<file path="config.mk">
export PLATFORM = ihp-sg13g2
export DESIGN_NAME = dadda_mult_16_flat
export DESIGN_NICKNAME = d
export VERILOG_FILES = /design/src/rtl/dadda_mult_16_if.sv /design/src/rtl/dadda_mult_16.sv /design/src/flat_wrapper.sv
export SDC_FILE = /design/constraint.sdc
export NUM_CORES = 1
export LEC_CHECK = 0
export ABC_AREA = 1
export BUFFER_PORTS_ARGS = -buffer_cell sg13g2_buf_4
export CAP_MARGIN = 0
export CELL_PAD_IN_SITES_DETAIL_PLACEMENT = 1
export CELL_PAD_IN_SITES_GLOBAL_PLACEMENT = 2
export CORE_MARGIN = 30
export CORE_UTILIZATION = 29
export CTS_BUF_LIST = sg13g2_buf_8
export DETAILED_ROUTE_END_ITERATION = 8
export PLACE_DENSITY = 0.93
export SYNTH_ARGS = -nofsm -noshare
export SYNTH_HDL_FRONTEND = slang
export SYNTH_SLANG_ARGS = --single-unit
</file>
<file path="constraint.sdc">
create_clock -name clk -period 2.9 [get_ports clk]
set_input_delay 0.29 -clock clk [delete_from_list [all_inputs] [get_ports clk]]
set_output_delay 0.29 -clock clk [all_outputs]
set_load 0.01 [all_outputs]
</file>
<file path="src/rtl/dadda_mult_16_if.sv">
// ---------------------------------------------------------------------------
// dadda_mult_16_if : operand/result bundle for the 16x16 Dadda multiplier
// Rev 1.0
// ---------------------------------------------------------------------------
`default_nettype none

interface dadda_mult_16_if #(
   parameter int WIDTH = 16
);
   logic               in_valid;
   logic [WIDTH-1:0]   in1;
   logic [WIDTH-1:0]   in2;
   logic [2*WIDTH-1:0] out;
   logic               overflow;
   logic               out_valid;

   modport master (
      output in_valid, in1, in2,
      input  out, overflow, out_valid
   );

   modport slave (
      input  in_valid, in1, in2,
      output out, overflow, out_valid
   );
endinterface

`default_nettype wire

</file>
<file path="src/rtl/dadda_mult_16.sv">
// ---------------------------------------------------------------------------
// dadda_mult_16 : unsigned 16x16 Dadda-tree multiplier, registered product.
// Build macro DADDA_APPROX_EN: OR-approximate the APPROX_COLS low columns.
// Rev 1.0
// ---------------------------------------------------------------------------
`default_nettype none

module dadda_mult_16 #(
   parameter int WIDTH       = 16,
   parameter int APPROX_COLS = 8
) (
   input  logic           clk,
   input  logic           rst,
   dadda_mult_16_if.slave mul
);

`ifdef DADDA_APPROX_EN
   localparam int LOW_COLS = APPROX_COLS;
`else
   localparam int LOW_COLS = 0;
`endif

   if (WIDTH != 16 || APPROX_COLS < 0 || APPROX_COLS > 16) begin : g_param_check
      $error("dadda_mult_16: WIDTH must be 16 and APPROX_COLS within 0..16");
   end

   // Column bit lists (unused slots kept at zero) with their live heights.
   typedef struct packed {
      logic [31:0][15:0] m;
      logic [31:0][4:0]  h;
   } tree_t;

   function automatic tree_t build_pp(input logic [15:0] a, input logic [15:0] b);
      tree_t t;
      t = '0;
      for (int i = 0; i < 16; i++) begin
         for (int j = 0; j < 16; j++) begin
            t.m[5'(i+j)][4'(t.h[5'(i+j)])] = a[4'(j)] & b[4'(i)];
            t.h[5'(i+j)] = t.h[5'(i+j)] + 5'd1;
         end
      end
      return t;
   endfunction

   // One Dadda stage: fewest full/half adders so every column ends <= d.
   // Columns are walked low to high so incoming carries count toward height.
   function automatic tree_t reduce_stage(input tree_t t, input int d);
      tree_t      n;
      int         nh [33];
      int         cur;
      int         rem;
      int         tot;
      logic [2:0] v;
      n = '0;
      for (int c = 0; c < 33; c++) nh[6'(c)] = 0;
      for (int c = 0; c < 32; c++) begin
         cur = 0;
         rem = int'(t.h[5'(c)]);
         for (int k = 0; k < 8; k++) begin
            tot = rem + nh[6'(c)];
            if (tot > d && rem >= 2) begin
               if (tot - d >= 2 && rem >= 3) begin
                  v   = {t.m[5'(c)][4'(cur+2)], t.m[5'(c)][4'(cur+1)], t.m[5'(c)][4'(cur)]};
                  cur = cur + 3;
                  rem = rem - 3;
               end else begin
                  v   = {1'b0, t.m[5'(c)][4'(cur+1)], t.m[5'(c)][4'(cur)]};
                  cur = cur + 2;
                  rem = rem - 2;
               end
               n.m[5'(c)][4'(nh[6'(c)])] = ^v;
               nh[6'(c)] = nh[6'(c)] + 1;
               if (c < 31) begin
                  n.m[5'(c+1)][4'(nh[6'(c+1)])] = (v[0] & v[1]) | (v[0] & v[2]) | (v[1] & v[2]);
                  nh[6'(c+1)] = nh[6'(c+1)] + 1;
               end
            end
         end
         for (int k = 0; k < 16; k++) begin
            if (k >= cur && k < cur + rem) begin
               n.m[5'(c)][4'(nh[6'(c)])] = t.m[5'(c)][4'(k)];
               nh[6'(c)] = nh[6'(c)] + 1;
            end
         end
      end
      for (int c = 0; c < 32; c++) n.h[5'(c)] = 5'(nh[6'(c)]);
      return n;
   endfunction

   tree_t       s0, s1, s2, s3, s4, s5, s6;
   logic [31:0] low_or;
   logic [31:0] row_a;
   logic [31:0] row_b;
   logic [31:0] sum;
   logic        carry;

   always_comb begin
      s0     = build_pp(mul.in1, mul.in2);
      low_or = '0;
      for (int c = 0; c < 32; c++) begin
         if (c < LOW_COLS) begin
            low_or[5'(c)] = |s0.m[5'(c)];
            s0.m[5'(c)]   = '0;
            s0.h[5'(c)]   = '0;
         end
      end
   end

   assign s1 = reduce_stage(s0, 13);
   assign s2 = reduce_stage(s1, 9);
   assign s3 = reduce_stage(s2, 6);
   assign s4 = reduce_stage(s3, 4);
   assign s5 = reduce_stage(s4, 3);
   assign s6 = reduce_stage(s5, 2);

   // At height <= 2 the slots above the second row are zero, so OR-ing them is exact.
   always_comb begin
      carry = 1'b0;
      row_a = '0;
      row_b = '0;
      sum   = '0;
      for (int c = 0; c < 32; c++) begin
         row_a[5'(c)] = s6.m[5'(c)][0] | low_or[5'(c)];
         row_b[5'(c)] = (s6.h[5'(c)] >= 5'd2) & (|s6.m[5'(c)][15:1]);
         sum[5'(c)]   = row_a[5'(c)] ^ row_b[5'(c)] ^ carry;
         carry        = (row_a[5'(c)] & row_b[5'(c)]) | (carry & (row_a[5'(c)] ^ row_b[5'(c)]));
      end
   end

   always_ff @(posedge clk or posedge rst) begin
      if (rst) begin
         mul.out       <= '0;
         mul.overflow  <= 1'b0;
         mul.out_valid <= 1'b0;
      end else begin
         mul.out_valid <= mul.in_valid;
         if (mul.in_valid) begin
            mul.out      <= sum;
            mul.overflow <= carry;
         end
      end
   end

endmodule

`default_nettype wire

</file>
<file path="src/flat_wrapper.sv">
// flat-port wrapper written by rule: the top's interface ports become plain ports
module dadda_mult_16_flat 
#(
   parameter int WIDTH       = 16,
   parameter int APPROX_COLS = 8
)
  (clk, rst, mul_in_valid, mul_in1, mul_in2, mul_out, mul_overflow, mul_out_valid);
  dadda_mult_16_if #(.WIDTH(WIDTH)) mul_i ();
  input  logic clk;
  input  logic rst;
  input wire logic [$bits(mul_i.in_valid)-1:0] mul_in_valid;
  input wire logic [$bits(mul_i.in1)-1:0] mul_in1;
  input wire logic [$bits(mul_i.in2)-1:0] mul_in2;
  output wire logic [$bits(mul_i.out)-1:0] mul_out;
  output wire logic [$bits(mul_i.overflow)-1:0] mul_overflow;
  output wire logic [$bits(mul_i.out_valid)-1:0] mul_out_valid;
  assign mul_i.in_valid = mul_in_valid;
  assign mul_i.in1 = mul_in1;
  assign mul_i.in2 = mul_in2;
  assign mul_out = mul_i.out;
  assign mul_overflow = mul_i.overflow;
  assign mul_out_valid = mul_i.out_valid;
  dadda_mult_16 #(.WIDTH(WIDTH), .APPROX_COLS(APPROX_COLS)) u_core (.clk(clk), .rst(rst), .mul(mul_i));
endmodule
</file>
==> summary.md, run 1 <==
| Metric | Value |
|---|---|
| Top cells by area, synth | `dfrbpq_1 19%, nand2_1 15%, xnor2_1 11%` |
| RSZ-0062 raised after global routing | `no` |
| Post-CTS Setup Repair Bufs | `0` |
| Period utilisation layout | `57.6%` |
| Antenna viol nets, final | `0` |
| Max-fanout violation count | `0` |
| Max Cap Viol | `0` |
| R2R cell count | `2` |
| H-tree depth | `1` |
| Primary FF master, synth | `dfrbpq_1` |
| Clk root buf | `buf_8` |
| Synthesis-stage register bit count | `10` |
| GPL Wtd Cong | `0.500` |
| Switching pwr | `0.000180 W` |
| Clk sinks | `10` |
| Dpl ws | `1.09 ns` |
| Core box area | `0.00845 mm2` |
| Peak supply drop | `2.21 mV` |
| Mapped Area | `0.00255 mm2` |
| Reg2reg start | `u_core.mul.out[8]` |
| Largest net degree at the start of global routing | `9` |
| Setup Skew | `0 ns` |
| Clock period minus worst slack | `1.67 ns` |
| Syn-to-layout area delta | `19.0%` |
| Post-CTS sizing | `0` |
| Most frequent cell after synthesis | `nand2_1` |
| Syn_area_per_cell | `10.3 um2` |
| WL/cell | `22.8 um` |
| Longest Clk Path Bufs | `2` |
| Tightest Hold Check Type | `in2reg` |
| Post-detail-place hpwl | `5760 um` |
| Vias in the first global route | `1,510` |
| Required @ worst endpoint | `2.91 ns` |
| Total global routing overflow | `0` |
| Pleak | `321 nW` |
| Worst R2R End | `u_core.mul.out[8]` |
| CP Launch Point | `mul_in2[0]` |
| First-pass GRT wire length | `9900 um` |
| Design Area, Final | `0.00304 mm2` |
| Critical-path top delay cell | `nand3_1` |
| Yosys warnings | `1` |
| Pint | `0.000410 W` |
| Final setup margin | `1.23 ns` |
| Fin. max-slew vios | `0` |
| Sw Ratio | `30.6%` |
| Die Y | `154 um` |
| CP Launch Type | `input port` |
| Fmax | `598 MHz` |
| Slew of the pin with the lowest slew margin | `0.177 ns` |
| Initial antenna violation count | `0` |
| Synth cell types | `22` |
| Initial DRC Count | `60` |
| Number of diodes | `0` |
| Placement Cell Area | `0.00297 mm2` |
| Status | `complete, no violations` |
| Die width | `154 um` |
| # Taps | `0` |
| Vias | `1,394` |
| Starting density of the core | `30.2%` |
| Setup-failing EPs final | `0` |
| GRT Total Usage | `3.68%` |
| Drt drc | `0` |
| CTS Hold Buffers Added | `0` |
| Clock-pin slew on the worst setup and hold paths | `0.02 ns` |
| Cell count after synthesis | `249` |
| Worst hold margin | `0.271 ns` |
| # rows | `24` |
| CTS tree | `built` |
| Vias per std cell | `4.96` |
| Reg power frac | `39.6%` |
| CP arrival | `1.68 ns` |
| Total Wirelength | `6410 um` |
| Synth top area share | `19.2%` |
| Crit-path max FO | `8` |
| Share of layout cells above drive strength 1 | `22.4%` |
| Sequential area share after synthesis | `19.2%` |
| Most common library cells after synthesis | `52 x nand2_1, 38 x inv_1, 26 x nand2_2, 25 x buf_1, 23 x nand3_1` |
| Post-synth top area cell | `dfrbpq_1` |
| Most used cell along the critical path | `nand3_1` |
| CP cell instances | `buf_4 > nand2_2 > inv_2 > nand2_2 > nand3_1 > nand3_1 > nand3_1 > nand3_1 > nand3_1 > a21oi_2 > o21ai_1 > nand2_2 > nand2_2 > nand2_2 > nand3_1 > nand2_1` |
| Worst Setup End Kind | `register` |
| Final Hold Viols | `0` |
| IO Pins | `69` |
| TritonCTS buffer count | `3` |
| Max incr delay on CP | `0.16 ns` |
| Worst Setup EP | `u_core.mul.out[7]` |
| Pre-antenna DRT Iters | `4` |
| Nets | `318` |
| Clock power share | `18.9%` |
| R2R Setup Slk | `2.47 ns` |
| Die area | `0.0237 mm2` |
| Clock Latency Late Sink | `0.12 ns` |
| Port Buf Inserts | `28` |
| Relative slew margins | `92.9%` |
| Critical path class | `in2reg` |
| Total negative slack | `0 ns` |
| PD cells | `194 mW/mm2` |
| Power share of the combinational group | `41.4%` |
routing by layer:
layer | global-route usage (%) | up-vias | wire length (um) | part of all wire [%]
Metal1 | - | 792 | - | -
Metal2 | 10.6 | 596 | 4030 | 63
Metal3 | 4.79 | 6 | 2350 | 37
Metal4 | 0 | 0 | 29 | 0.45
Metal5 | 0 | - | 0 | 0
sequential cells by signal, indices dropped and copies added (netlist names):
name                  flops
u_core.mul.out_valid      1
u_core.mul.out            9
critical path, delay by kind of cell:
kind	cells	cell delay, ns
AO/OA/AOI/OAI	2	0.24
buffers and inverters	2	0.15
AND/OR/NAND/NOR	12	1.01
logic make-up (layout without fill, tap and decap cells):
logic type | count (synthesis) | count (layout) | synth area share, %
xor gates and xnor gates | 23 | 23 | 13.1
AOI/OAI and AO/OA | 26 | 26 | 9.81
other | 1 | 24 | 0.284
and+or+nand+nor | 124 | 124 | 41.9
buffers and inverters | 65 | 74 | 15.8
DFF | 10 | 10 | 19.2
power by group through the flow:
| stage | logic (W) | registers [W] | clock network [W] |
|---|---|---|---|
| 6_report | 0.000244 | 0.000234 | 0.000112 |
| 5_1_grt | 0.000275 | 0.000237 | 0.000119 |
| 4_1_cts | 0.000247 | 0.000235 | 0.000115 |
| 3_5_place_dp | 0.000246 | 0.000236 | 0 |
| 3_3_place_gp | 0.000238 | 0.000235 | 0 |
| 2_1_floorplan | 0.000156 | 0.000240 | 0 |
worst min-delay path by stage:
stage,start,endpoint,slack [ns],cells after the start
after global placement,u_core.mul.out[7],u_core.mul.out[7],0.29,2
final,mul_in_valid,u_core.mul.out_valid,0.27,1
after CTS,mul_in_valid,u_core.mul.out_valid,0.27,1
after global routing,mul_in_valid,u_core.mul.out_valid,0.26,1
after detailed placement,u_core.mul.out[1],u_core.mul.out[1],0.29,2
after floorplan,u_core.mul.out[0],u_core.mul.out[0],0.29,2
layout by cell type (no fill, tap or decap), drive strengths merged, types with 3 or more instances in the layout:
| cell type | count |
|---|---|
| nand2 | 78 |
| inv | 40 |
| buf | 34 |
| tielo | 24 |
| nand3 | 23 |
| xnor2 | 20 |
| a21oi | 16 |
| nor2 | 11 |
| dfrbpq | 10 |
| o21ai | 8 |
| nand2b | 6 |
| xor2 | 3 |
area by class of cell:
type | instances | area (um2)
clock buffers | 3 | 70.8
fillers | 696 | 5410
inverters | 40 | 221
multi-input cells | 173 | 1650
flip-flops and latches | 10 | 490
tie cells | 24 | 174
repair buffers | 31 | 428
per-stage QoR:
stage / std cells / utilization [%] / power, W
4_1_cts: 281 / 36.0 / 0.000597
3_3_place_gp: 278 / 35.1 / 0.000473
3_5_place_dp: 278 / 35.1 / 0.000482
5_1_grt: 281 / 36.0 / 0.000631
2_1_floorplan: 272 / - / 0.000396
6_report: 281 / 36.0 / 0.000590
Note: power is estimated with default switching activity, not from simulation.
==> run 2: changes to the inputs <==
--- a/config.mk
+++ b/config.mk
@@ -11,10 +11,10 @@
 export CELL_PAD_IN_SITES_DETAIL_PLACEMENT = 1
 export CELL_PAD_IN_SITES_GLOBAL_PLACEMENT = 2
 export CORE_MARGIN = 30
-export CORE_UTILIZATION = 29
+export CORE_UTILIZATION = 27
 export CTS_BUF_LIST = sg13g2_buf_8
 export DETAILED_ROUTE_END_ITERATION = 8
-export PLACE_DENSITY = 0.93
+export PLACE_DENSITY = 0.88
 export SYNTH_ARGS = -nofsm -noshare
 export SYNTH_HDL_FRONTEND = slang
 export SYNTH_SLANG_ARGS = --single-unit
==> constraint.sdc (replaced) <==
create_clock -name clk -period 1.7 [get_ports clk]
set_input_delay 0.17 -clock clk [delete_from_list [all_inputs] [get_ports clk]]
set_output_delay 0.17 -clock clk [all_outputs]
set_load 0.01 [all_outputs]
==> summary.md, run 2 (synthesis gave the netlist of run 1 again) <==
| Metric | Value |
|---|---|
| R2R cell count | `2 (unchanged)` |
| Slew of the pin with the lowest slew margin | `0.172 ns (-0.00494 ns)` |
| Clk root buf | `buf_8` |
| Uppermost routed layer | `Metal4` |
| Vias per std cell | `4.87 (-1.9%)` |
| Pleak | `364 nW (+13%)` |
| Hold Path End | `u_core.mul.out_valid` |
| CP arrival | `1.53 ns (-0.15 ns)` |
| Worst R2R End | `u_core.mul.out[1]` |
| Max reg flops | `9 (unchanged)` |
| Power share of the combinational group | `41.4% (about the same)` |
| GRT Total Usage | `3.46% (-0.21 points)` |
| Total Wirelength | `6320 um (-1.3%)` |
| RSZ-0062 raised after global routing | `no` |
| Starting density of the core | `27.9% (-2.4 points)` |
| GPL Wtd Cong | `0.498 (-0.42%)` |
| Share of layout cells above drive strength 1 | `22.8% (+0.36 points)` |
| Most common cell after layout, fill and taps aside | `nand2_1` |
| Max Cap Viol | `0 (unchanged)` |
| Fill count | `751 (+7.9%)` |
| Post-detail-place hpwl | `5640 um (-2.1%)` |
| Sw Ratio | `30.2% (-0.33 points)` |
| Critical path class | `in2reg` |
| Max-fanout violation count | `0 (unchanged)` |
| Peak supply drop | `2.94 mV (+33%)` |
| Worst Setup End Kind | `register` |
| Initial DRC Count | `61 (+1.7%)` |
| Status | `complete, no violations` |
| Top Registers | `u_core.mul.out x9, u_core.mul.out_valid x1` |
| CP Launch Type | `input port` |
| Vias in the first global route | `1,508 (-0.13%)` |
| Switching pwr | `0.000303 W (+68%)` |
| Largest net degree at the start of global routing | `9 (unchanged)` |
| Tightest Hold Check Type | `in2reg` |
| Clock period minus worst slack | `1.52 ns` |
| Pre-antenna DRT Iters | `4 (unchanged)` |
| Clk sinks | `10 (unchanged)` |
| Clock power share | `18.7% (-0.2 points)` |
| Die area | `0.0247 mm2 (+4.5%)` |
| Design Area, Final | `0.00304 mm2 (+0.18%)` |
| Routed Metal4 length | `3 um (-90%)` |
| # Taps | `0 (unchanged)` |
| Reg power frac | `39.9% (+0.3 points)` |
| Core box area | `0.00916 mm2 (+8.5%)` |
| Crit-path max FO | `8 (unchanged)` |
| Total global routing overflow | `0 (unchanged)` |
| Total negative slack | `0 ns (unchanged)` |
| Relative slew margins | `93.1% (+0.20 points)` |
| Most frequent cells in the layout | `52 x nand2_1, 38 x inv_1, 28 x buf_4` |
| Placement Cell Area | `0.00297 mm2 (unchanged)` |
| CTS tree | `built` |
| Port Buf Inserts | `28 (unchanged)` |
| Syn-to-layout area delta | `19.2%` |
| Clock Latency Late Sink | `0.12 ns (about the same)` |
| Worst hold stages | `1 (unchanged)` |
| Vias | `1,368 (-1.9%)` |
| Number of diodes | `0 (unchanged)` |
| Period utilisation layout | `89.5%` |
| Hold_sp | `mul_in_valid` |
| Setup-failing EPs final | `0 (unchanged)` |
| # rows | `25 (+4.2%)` |
| R2R Setup Slk | `1.27 ns (-1.20 ns)` |
| Final Hold Viols | `0 (unchanged)` |
| Metal2 WL | `3990 um (-0.80%)` |
| Reg2reg start | `u_core.mul.out[1]` |
| Drt drc | `0 (unchanged)` |
| Pint | `0.000699 W (+71%)` |
| Fmax | `657 MHz` |
| Required @ worst endpoint | `1.71 ns (-1.20 ns)` |
| Initial antenna violation count | `0 (unchanged)` |
| Register with the most flip-flops | `u_core.mul.out` |
| Antenna viol nets, final | `0 (unchanged)` |
| Setup Skew | `0 ns (unchanged)` |
| First-pass GRT wire length | `9570 um (-3.4%)` |
| Longest Clk Path Bufs | `2 (unchanged)` |
| Die width | `157 um (+2.2%)` |
| PD cells | `329 mW/mm2 (+69%)` |
| WL/cell | `22.5 um (-1.3%)` |
| Routed Metal3 length | `2330 um (-0.98%)` |
| Fin. max-slew vios | `0 (unchanged)` |
| Clock-pin slew on the worst setup and hold paths | `0.02 ns (about the same)` |
| Nets | `318 (unchanged)` |
| IO Pins | `69 (unchanged)` |
| TritonCTS buffer count | `3 (unchanged)` |
| Die Y | `157 um (+2.2%)` |
| H-tree depth | `1 (unchanged)` |
run 2: cell count changes in the layout (fill, tap and decap cells not counted):
cell,change
a21oi_1,-1
a21oi_2,+1
run 2: what timing repair did:
action                     CTS  global route
hold buffers                 0             0
setup endpoints to repair    0             1
gates resized for setup      0             1
setup buffers                0             0
hold endpoints to repair     0             0
run 2: layout make-up:
type	count	area, um2	share of cell area, %
Tie cell	24	174	5.72
Timing Repair Buffer	31	428	14.1
Inverter	40	221	7.27
Multi-Input combinational cell	173	1660	54.5
Sequential cell	10	490	16.1
Clock buffer	3	70.8	2.33
run 2: per-layer routing:
| metal | GRT usage [%] | vias up |
|---|---|---|
| Metal1 | - | 793 |
| Metal2 | 9.68 | 573 |
| Metal3 | 4.75 | 2 |
| Metal4 | 0 | 0 |
| Metal5 | 0 | - |
run 2: power groups by stage:
stage	Clock (W)	Sequential [W]	Combinational [W]
floorplan	0	0.000409	0.000266
global placement	0	0.000402	0.000406
detailed placement	0	0.000403	0.000419
CTS	0.000193	0.000401	0.000420
global route	0.000202	0.000404	0.000470
finish	0.000188	0.000400	0.000415
run 2: how the worst max path moves through the flow:
| stage | start | to | slack (ns) | depth (start not counted) |
|---|---|---|---|---|
| floorplan | mul_in1[4] | u_core.mul.out[7] | 0.36 | 16 |
| global placement | mul_in2[0] | u_core.mul.out[7] | 0.09 | 18 |
| detailed placement | mul_in2[0] | u_core.mul.out[7] | 0.03 | 16 |
| CTS | mul_in2[0] | u_core.mul.out[7] | 0.16 | 15 |
| global route | mul_in2[2] | u_core.mul.out[7] | 0.0008 | 16 |
| finish | mul_in2[0] | u_core.mul.out[7] | 0.18 | 16 |
run 2: through the flow:
stage | hold slack (ns) | instances | util [%] | setup WS [ns] | power [W]
after floorplan | 0.202 | 272 | - | 0.358 | 0.000675
after global placement | 0.281 | 278 | 32.4 | 0.0910 | 0.000808
after detailed placement | 0.280 | 278 | 32.4 | 0.0262 | 0.000822
after CTS | 0.145 | 281 | 33.1 | 0.160 | 0.00101
after global routing | 0.144 | 281 | 33.2 | 0.000832 | 0.00108
final | 0.149 | 281 | 33.2 | 0.179 | 0.00100
run 2: critical path: stages:
cell and delay, ns:
buf_4 0.10, nand2_2 0.06, inv_2 0.06, nand2_2 0.08, nand3_1 0.10, nand3_1 0.14, nand3_1 0.08, nand3_1 0.13
nand3_1 0.08, a21oi_2 0.09, o21ai_1 0.16, nand2_2 0.09, nand2_2 0.05, nand2_2 0.05, nand3_1 0.05, nand2_1 0.04
